**config.mk**
```make
export PLATFORM = ihp-sg13g2
export DESIGN_NAME = bus_bridge_gen_flat
export DESIGN_NICKNAME = d
export VERILOG_FILES = /design/src/rtl/bus_bridge_gen_if.sv /design/src/rtl/bus_bridge_gen.sv /design/src/flat_wrapper.sv
export SDC_FILE = /design/constraint.sdc
export NUM_CORES = 1
export LEC_CHECK = 0
export BUFFER_PORTS_ARGS = -buffer_cell sg13g2_buf_2
export CORE_UTILIZATION = 43
export CTS_CLUSTER_DIAMETER = 40
export DETAILED_ROUTE_END_ITERATION = 16
export GPL_ROUTABILITY_DRIVEN = 0
export GPL_TIMING_DRIVEN = 1
export PLACE_DENSITY = 0.78
export SLEW_MARGIN = 40
export SYNTH_ARGS = -nofsm -noshare
export SYNTH_HDL_FRONTEND = slang
export SYNTH_SLANG_ARGS = --single-unit
```
**constraint.sdc**
```tcl
create_clock -name clk -period 1.69 [get_ports clk]
set_input_delay 0.338 -clock clk [delete_from_list [all_inputs] [get_ports clk]]
set_output_delay 0.338 -clock clk [all_outputs]
set_load 0.03 [all_outputs]
```
**src/rtl/bus_bridge_gen_if.sv**
```systemverilog
// CPU-side and slot-side signal bundle for the bus bridge.
// The bridge connects through the slave modport and the environment through the master modport.
interface bus_bridge_gen_if #(
  parameter int SLOT_BITS = 3,
  parameter int REG_BITS  = 4,
  parameter int ADDR_W    = 19
);
  localparam int NSLOT = 2 ** SLOT_BITS;

  logic                  as_n;
  logic                  uds_n;
  logic                  lds_n;
  logic                  rw;
  logic [2:0]            cpu_fc;
  logic                  fpga_cs_n;
  logic [ADDR_W-1:0]     cpu_addr;
  logic [15:0]           cpu_wdata;
  logic [15:0]           cpu_rdata;
  logic                  oe_h;
  logic                  oe_l;
  logic                  dtack_n;
  logic                  berr_n;
  logic                  vpa_n;
  logic [7:0]            intr_vector;
  logic                  intr_dtack_n;
  logic                  intr_vpa_n;
  logic [NSLOT-1:0]      s_sel;
  logic                  s_stb;
  logic [REG_BITS-1:0]   s_addr;
  logic                  s_we;
  logic [1:0]            s_be;
  logic [15:0]           s_wdata;
  logic [NSLOT*16-1:0]   s_rdata;
  logic [NSLOT-1:0]      s_ack;

  modport master (
    output as_n, uds_n, lds_n, rw, cpu_fc, fpga_cs_n, cpu_addr, cpu_wdata,
    output intr_vector, intr_dtack_n, intr_vpa_n, s_rdata, s_ack,
    input  cpu_rdata, oe_h, oe_l, dtack_n, berr_n, vpa_n,
    input  s_sel, s_stb, s_addr, s_we, s_be, s_wdata
  );

  modport slave (
    input  as_n, uds_n, lds_n, rw, cpu_fc, fpga_cs_n, cpu_addr, cpu_wdata,
    input  intr_vector, intr_dtack_n, intr_vpa_n, s_rdata, s_ack,
    output cpu_rdata, oe_h, oe_l, dtack_n, berr_n, vpa_n,
    output s_sel, s_stb, s_addr, s_we, s_be, s_wdata
  );
endinterface

```
**src/rtl/bus_bridge_gen.sv**
```systemverilog
// Asynchronous CPU bus to slotted register bus bridge: decodes a strobe into a slot access,
// completes on fixed wait or slave ack (with timeout), and passes interrupt-acknowledge cycles through.
module bus_bridge_gen #(
  parameter int                      SLOT_BITS = 3,
  parameter int                      REG_BITS  = 4,
  parameter int                      ADDR_W    = 19,
  parameter logic [2**SLOT_BITS-1:0] ACK_MASK  = '0,
  parameter int                      WAIT_CYC  = 2,
  parameter int                      TIMEOUT   = 255
) (
  input logic             clk,
  input logic             rst,
  bus_bridge_gen_if.slave bus
);
  localparam int NSLOT  = 2 ** SLOT_BITS;
  localparam int DEC_LO = SLOT_BITS + REG_BITS;
  localparam logic [9:0] WAIT_LAST = 10'(WAIT_CYC);
  localparam logic [9:0] TO_LAST   = 10'(TIMEOUT - 1);

  typedef enum logic [2:0] {IDLE, ACCESS, DONE, BERR, IACK} state_e;

  state_e               state_q, state_d;
  logic                 as_meta_q, as_meta_d;
  logic                 as_s_q, as_s_d;
  logic [1:0]           sync_vld_q, sync_vld_d;
  logic                 armed_q, armed_d;
  logic [SLOT_BITS-1:0] slot_q, slot_d;
  logic [REG_BITS-1:0]  s_addr_q, s_addr_d;
  logic                 s_we_q, s_we_d;
  logic [1:0]           s_be_q, s_be_d;
  logic [15:0]          s_wdata_q, s_wdata_d;
  logic [15:0]          cpu_rdata_q, cpu_rdata_d;
  logic [9:0]           cnt_q, cnt_d;
  logic [NSLOT-1:0]     s_sel_q, s_sel_d;
  logic                 s_stb_q, s_stb_d;
  logic                 dtack_n_q, dtack_n_d;
  logic                 berr_n_q, berr_n_d;

  logic strobe_any, unmapped, ack_slot, ack_hit;

  always_comb begin
    strobe_any = ~bus.uds_n | ~bus.lds_n;
    unmapped   = |bus.cpu_addr[ADDR_W-1:DEC_LO];
    ack_slot   = ACK_MASK[slot_q];
    ack_hit    = bus.s_ack[slot_q];
  end

  always_comb begin
    // NOTE: every variable gets a default before any branch so no latch is inferred.
    state_d     = state_q;
    armed_d     = armed_q;
    slot_d      = slot_q;
    s_addr_d    = s_addr_q;
    s_we_d      = s_we_q;
    s_be_d      = s_be_q;
    s_wdata_d   = s_wdata_q;
    cpu_rdata_d = cpu_rdata_q;
    cnt_d       = '0;
    as_meta_d   = bus.as_n;
    as_s_d      = as_meta_q;
    sync_vld_d  = {sync_vld_q[0], 1'b1};

    // Only a genuinely synchronised strobe-high (not the reset value) re-arms decode.
    if (as_s_q && sync_vld_q[1]) armed_d = 1'b1;

    case (state_q)
      IDLE: begin
        if (armed_q && !as_s_q) begin
          if (bus.cpu_fc == 3'b111) begin
            state_d = IACK;
          end else if (!bus.fpga_cs_n && strobe_any) begin
            if (unmapped) begin
              state_d = BERR;
            end else begin
              state_d   = ACCESS;
              slot_d    = bus.cpu_addr[DEC_LO-1:REG_BITS];
              s_addr_d  = bus.cpu_addr[REG_BITS-1:0];
              s_we_d    = ~bus.rw;
              s_be_d    = {~bus.uds_n, ~bus.lds_n};
              s_wdata_d = bus.cpu_wdata;
            end
          end
        end
      end
      ACCESS: begin
        cnt_d = cnt_q + 10'd1;
        if (as_s_q) begin
          state_d = IDLE;
        end else if (ack_slot) begin
          if (ack_hit)                 state_d = DONE;
          else if (cnt_q == TO_LAST)   state_d = BERR;
        end else if (cnt_q == WAIT_LAST) begin
          state_d = DONE;
        end
        if (state_d == DONE && !s_we_q)
          cpu_rdata_d = bus.s_rdata[16*int'(slot_q) +: 16];
      end
      DONE, BERR, IACK: begin
        if (as_s_q) state_d = IDLE;
      end
      default: state_d = IDLE;
    endcase

    if (state_q == IDLE && state_d != IDLE) armed_d = 1'b0;

    s_sel_d = '0;
    if (state_d == ACCESS) s_sel_d[slot_d] = 1'b1;
    s_stb_d   = (state_q == IDLE) && (state_d == ACCESS);
    dtack_n_d = (state_d != DONE);
    berr_n_d  = (state_d != BERR);
  end

  // NOTE: sequential state uses non-blocking assignments so all flops update together.
  always_ff @(posedge clk or posedge rst) begin
    if (rst) begin
      state_q     <= IDLE;
      as_meta_q   <= 1'b1;
      as_s_q      <= 1'b1;
      sync_vld_q  <= '0;
      armed_q     <= 1'b0;
      slot_q      <= '0;
      s_addr_q    <= '0;
      s_we_q      <= 1'b0;
      s_be_q      <= '0;
      s_wdata_q   <= '0;
      cpu_rdata_q <= 16'hFFFF;
      cnt_q       <= '0;
      s_sel_q     <= '0;
      s_stb_q     <= 1'b0;
      dtack_n_q   <= 1'b1;
      berr_n_q    <= 1'b1;
    end else begin
      state_q     <= state_d;
      as_meta_q   <= as_meta_d;
      as_s_q      <= as_s_d;
      sync_vld_q  <= sync_vld_d;
      armed_q     <= armed_d;
      slot_q      <= slot_d;
      s_addr_q    <= s_addr_d;
      s_we_q      <= s_we_d;
      s_be_q      <= s_be_d;
      s_wdata_q   <= s_wdata_d;
      cpu_rdata_q <= cpu_rdata_d;
      cnt_q       <= cnt_d;
      s_sel_q     <= s_sel_d;
      s_stb_q     <= s_stb_d;
      dtack_n_q   <= dtack_n_d;
      berr_n_q    <= berr_n_d;
    end
  end

  // Interrupt-acknowledge handshakes and vector bypass the registers.
  assign bus.s_sel     = s_sel_q;
  assign bus.s_stb     = s_stb_q;
  assign bus.s_addr    = s_addr_q;
  assign bus.s_we      = s_we_q;
  assign bus.s_be      = s_be_q;
  assign bus.s_wdata   = s_wdata_q;
  assign bus.berr_n    = berr_n_q;
  assign bus.dtack_n   = (state_q == IACK) ? bus.intr_dtack_n : dtack_n_q;
  assign bus.vpa_n     = (state_q == IACK) ? bus.intr_vpa_n : 1'b1;
  assign bus.cpu_rdata = (state_q == IACK) ? {cpu_rdata_q[15:8], bus.intr_vector} : cpu_rdata_q;
  assign bus.oe_h      = (state_q == DONE) & ~s_we_q & s_be_q[1];
  assign bus.oe_l      = (state_q == IACK) | ((state_q == DONE) & ~s_we_q & s_be_q[0]);
endmodule

```
**src/flat_wrapper.sv**
```systemverilog
// flat-port wrapper written by rule: the top's interface ports become plain ports
module bus_bridge_gen_flat 
#(
  parameter int                      SLOT_BITS = 3,
  parameter int                      REG_BITS  = 4,
  parameter int                      ADDR_W    = 19,
  parameter logic [2**SLOT_BITS-1:0] ACK_MASK  = '0,
  parameter int                      WAIT_CYC  = 2,
  parameter int                      TIMEOUT   = 255
)
  (clk, rst, bus_as_n, bus_uds_n, bus_lds_n, bus_rw, bus_cpu_fc, bus_fpga_cs_n, bus_cpu_addr, bus_cpu_wdata, bus_intr_vector, bus_intr_dtack_n, bus_intr_vpa_n, bus_s_rdata, bus_s_ack, bus_cpu_rdata, bus_oe_h, bus_oe_l, bus_dtack_n, bus_berr_n, bus_vpa_n, bus_s_sel, bus_s_stb, bus_s_addr, bus_s_we, bus_s_be, bus_s_wdata);
  bus_bridge_gen_if #(.SLOT_BITS(SLOT_BITS), .REG_BITS(REG_BITS), .ADDR_W(ADDR_W)) bus_i ();
  input logic clk;
  input logic rst;
  input wire logic [$bits(bus_i.as_n)-1:0] bus_as_n;
  input wire logic [$bits(bus_i.uds_n)-1:0] bus_uds_n;
  input wire logic [$bits(bus_i.lds_n)-1:0] bus_lds_n;
  input wire logic [$bits(bus_i.rw)-1:0] bus_rw;
  input wire logic [$bits(bus_i.cpu_fc)-1:0] bus_cpu_fc;
  input wire logic [$bits(bus_i.fpga_cs_n)-1:0] bus_fpga_cs_n;
  input wire logic [$bits(bus_i.cpu_addr)-1:0] bus_cpu_addr;
  input wire logic [$bits(bus_i.cpu_wdata)-1:0] bus_cpu_wdata;
  input wire logic [$bits(bus_i.intr_vector)-1:0] bus_intr_vector;
  input wire logic [$bits(bus_i.intr_dtack_n)-1:0] bus_intr_dtack_n;
  input wire logic [$bits(bus_i.intr_vpa_n)-1:0] bus_intr_vpa_n;
  input wire logic [$bits(bus_i.s_rdata)-1:0] bus_s_rdata;
  input wire logic [$bits(bus_i.s_ack)-1:0] bus_s_ack;
  output wire logic [$bits(bus_i.cpu_rdata)-1:0] bus_cpu_rdata;
  output wire logic [$bits(bus_i.oe_h)-1:0] bus_oe_h;
  output wire logic [$bits(bus_i.oe_l)-1:0] bus_oe_l;
  output wire logic [$bits(bus_i.dtack_n)-1:0] bus_dtack_n;
  output wire logic [$bits(bus_i.berr_n)-1:0] bus_berr_n;
  output wire logic [$bits(bus_i.vpa_n)-1:0] bus_vpa_n;
  output wire logic [$bits(bus_i.s_sel)-1:0] bus_s_sel;
  output wire logic [$bits(bus_i.s_stb)-1:0] bus_s_stb;
  output wire logic [$bits(bus_i.s_addr)-1:0] bus_s_addr;
  output wire logic [$bits(bus_i.s_we)-1:0] bus_s_we;
  output wire logic [$bits(bus_i.s_be)-1:0] bus_s_be;
  output wire logic [$bits(bus_i.s_wdata)-1:0] bus_s_wdata;
  assign bus_i.as_n = bus_as_n;
  assign bus_i.uds_n = bus_uds_n;
  assign bus_i.lds_n = bus_lds_n;
  assign bus_i.rw = bus_rw;
  assign bus_i.cpu_fc = bus_cpu_fc;
  assign bus_i.fpga_cs_n = bus_fpga_cs_n;
  assign bus_i.cpu_addr = bus_cpu_addr;
  assign bus_i.cpu_wdata = bus_cpu_wdata;
  assign bus_i.intr_vector = bus_intr_vector;
  assign bus_i.intr_dtack_n = bus_intr_dtack_n;
  assign bus_i.intr_vpa_n = bus_intr_vpa_n;
  assign bus_i.s_rdata = bus_s_rdata;
  assign bus_i.s_ack = bus_s_ack;
  assign bus_cpu_rdata = bus_i.cpu_rdata;
  assign bus_oe_h = bus_i.oe_h;
  assign bus_oe_l = bus_i.oe_l;
  assign bus_dtack_n = bus_i.dtack_n;
  assign bus_berr_n = bus_i.berr_n;
  assign bus_vpa_n = bus_i.vpa_n;
  assign bus_s_sel = bus_i.s_sel;
  assign bus_s_stb = bus_i.s_stb;
  assign bus_s_addr = bus_i.s_addr;
  assign bus_s_we = bus_i.s_we;
  assign bus_s_be = bus_i.s_be;
  assign bus_s_wdata = bus_i.s_wdata;
  bus_bridge_gen #(.SLOT_BITS(SLOT_BITS), .REG_BITS(REG_BITS), .ADDR_W(ADDR_W), .ACK_MASK(ACK_MASK), .WAIT_CYC(WAIT_CYC), .TIMEOUT(TIMEOUT)) u_core (.clk(clk), .rst(rst), .bus(bus_i));
endmodule
```
==> flow_summary_export.csv <==
group,metric,value,unit
sta,slew_viol_final,0,
cts,clock-sinks,71,
floorplan,nWellTaps,0,
setup_path,start_kind,"flip-flop",
drt,dr.pass1.iters,4,
synthesis,synth_flop_cell,"dfrbpq_1",
floorplan,row_count,35,
global_routing,overflow,0,
cells_and_area,n_antenna_cell,0,
placement,hpwl,17430,µm
sta,hold_violations,0,
floorplan,dieArea,28990,µm²
status,violations,"fanout limit",
global_routing,grt_max_degree,17,
global_routing,antenna_found_initial,0,
setup_path,critPathArrivalTime,1.21,ns
floorplan,start_util,0.4409,
drt,wire_per_inst,28.26,µm
cts,ctsHoldBuffers,0,
status,status,"complete, but fails checks",
cts,ctsLongestPathBuffers,2,
worst_hold_path,hold_path.class,"in -> reg",
sta,clock.fmax,644.3,MHz
setup_path,critical_path_class,"reg -> out",
floorplan,die_y,170.3,µm
drt,drt_iter0_markers,257,
setup_path,rr_endpoint,"u_core.cpu_rdata_q[10]$_DFFE_PP1P_",
drt,via_count,4138,
setup_path,critPathCaptureType,"output port",
pwr,p_leak,530.6,nW
global_routing,grt_pass1_vias,4392,
synthesis,synth.distinct_cells,33,
cells_and_area,final_cell_mix,"buf_2, o21ai_1, nand2b_1",
placement,post-place-cells,700,
synthesis,syn_nets,644,
synthesis,yosys.area.top_type,"dfrbpq_1",
pwr,peakVddDrop,8291,µV
drt,route.detailed.drc,0,
floorplan,ios,244,
sta,tightest_slew,0.2636,ns
synthesis,yosys.area.top_type_share,0.4421,
global_routing,grt_usage,0.09428,
cells_and_area,stdcell_count,727,
cts,path_clk_slew,0.03,ns
cts,h-tree-depth,4,
setup_path,r2r-start,"u_core.cnt_q[5]$_DFF_PP0_",
synthesis,synth.avg_cell_area,17.37,µm²
setup_path,critical-path-slowest-cell,"dfrbpq_2",
floorplan,core,17840,µm²
floorplan,die_width,170.3,µm
sta,fin_crit,1.552,ns
synthesis,synth-seq-cells,71,
setup_path,critPathCapture,"bus_cpu_rdata[6]",
placement,portBuffers,235,
setup_path,r2r.worst_path.cells,5,
pwr,power_density,392.2,nW/µm²
setup_path,cp.required,1.35,ns
setup_path,path_buf_inv,4,
setup_path,cp_num_cells,6,
drt,ant_nets,0,
drt,vias_per_cell,5.692,
setup_path,r2r_slack,0.23,ns
sta,setup_ws,0.1378,ns
cells_and_area,syn2layout_area_growth,32.50,%
synthesis,synthCells,453,
setup_path,worstPathMaxFanout,8,
setup_path,path_cells,"inv_2 -> nor3_2 -> buf_8 -> buf_1 -> o21ai_1 -> buf_2",
sta,drv_fanout,1,
sta,relSlewSlack,0.8949,
cells_and_area,layout-drive-gt1-share,0.3728,
global_routing,grt_pass1_wl,30690,µm
cells_and_area,layout.nets,911,
cells_and_area,final_common_cell,"buf_2",
cts,cts_root_buf,"buf_4",
synthesis,ys_seq_area_frac,0.4421,
setup_path,cp_top_family,"buffers and inverters",
synthesis,ys_top_cells_by_area,"dfrbpq_1, o21ai_1, mux2_1",
worst_hold_path,holdPathStages,2,
flow_run,drv_cap,0,
sta,rsz0062_at_grt,"no",
drt,wirelength,20550,µm
sta,tns,0,ns
synthesis,syn_area,7867,µm²
placement,pre_cts_slack,0.1593,ns
sta,fin_skew,0.005009,ns
synthesis,yosysWarnings,1,
cts,cts_made_buffers,17,
sta,post-route-period-util,0.9184,
cts,clock_latency,0.33,ns
setup_path,slowest_delay,0.22,ns
setup_path,crit_start,"u_core.state_q[2]$_DFF_PP0_",
sta,setup-violations-final,0,
cts,cts_tree,"built",
==> what timing repair did <==
item,4_1_cts,5_1_grt
pin swaps,0,1
resized for setup,1,4
setup endpoints to repair,9,8
setup buffers,0,1
==> layer usage <==
| layer | part of all wire | wire length (µm) | track usage | vias up |
|---|---|---|---|---|
| Metal4 | 0.038 | 779 | 0.004560 | 0 |
| Metal2 | 0.56 | 11560 | 0.2476 | 1868 |
| Metal3 | 0.40 | 8211 | 0.1376 | 104 |
| Metal5 | 0 | 0 | 0 | - |
| Metal1 | - | - | - | 2166 |
==> cell usage after synthesis, types with 3 or more instances <==
cell type  number
o21ai_1        88
dfrbpq_1       71
nand2b_1       71
mux2_1         40
buf_1          35
nand2_1        19
inv_1          17
mux4_1         16
nor2_1         15
nand4_1        11
nor2b_1         8
nand3_1         7
xor2_1          7
buf_4           6
a21oi_1         5
and2_1          5
nor4_1          5
nor3_1          4
buf_8           3
nand3b_1        3
==> logic make-up (layout without fill, tap and decap cells) <==
family	count (synthesis)	after routing	share of synthesized area
buf+inv	66	340	0.08026
other cells	1	1	0.0009225
xor+xnor	9	9	0.01661
compound gates	94	94	0.1089
flops	71	71	0.4421
simple gates	156	156	0.1815
mux	56	56	0.1697
==> where the power goes <==
part	internal [W]	switching, W
Sequential	0.00236	0.0000394
Clock	0.000727	0.000452
Combinational	0.000271	0.000235
Total	0.00336	0.000726
==> registers in the layout, summed over array words and instances (netlist names) <==
signal              cells
u_core.bus.s_wdata     16
u_core.bus.berr_n       1
u_core.dtack_n_q        1
u_core.armed_q          1
u_core.as_s_q           1
u_core.state_q          3
u_core.bus.s_we         1
u_core.bus.s_be         2
u_core.sync_vld_q       2
u_core.bus.s_stb        1
u_core.cpu_rdata_q     16
u_core.slot_q           3
u_core.bus.s_sel        8
u_core.as_meta_q        1
u_core.bus.s_addr       4
u_core.cnt_q           10
==> worst min path at each step <==
stage | startpoint | end
after CTS | bus_as_n | u_core.as_meta_q$_DFF_PP1_
after global routing | bus_as_n | u_core.as_meta_q$_DFF_PP1_
after floorplan | u_core.as_meta_q$_DFF_PP1_ | u_core.as_s_q$_DFF_PP1_
after detailed placement | u_core.as_meta_q$_DFF_PP1_ | u_core.as_s_q$_DFF_PP1_
final | bus_as_n | u_core.as_meta_q$_DFF_PP1_
after global placement | u_core.as_meta_q$_DFF_PP1_ | u_core.as_s_q$_DFF_PP1_
==> metrics by stage <==
stage	area [µm²]	hold slack, ns	utilization	power, W
global route	10420	0.09089	0.5841	0.004236
detailed placement	9954	0.1850	0.5578	0.002924
CTS	10400	0.1053	0.5829	0.004111
finish	10420	0.1217	0.5841	0.004088
floorplan	7869	0.1836	-	0.002705
global placement	9954	0.1848	0.5578	0.002910
==> layout make-up <==
class,instances,area [µm²]
inverters,18,114.3
repair buffers,296,2624
clock buffers,17,391.9
fillers,976,7421
flip-flops and latches,71,3480
multi-input cells,315,3758
tie cells,1,7.258
clock inverters,9,48.99
Power figures use the tool's default switching activity.
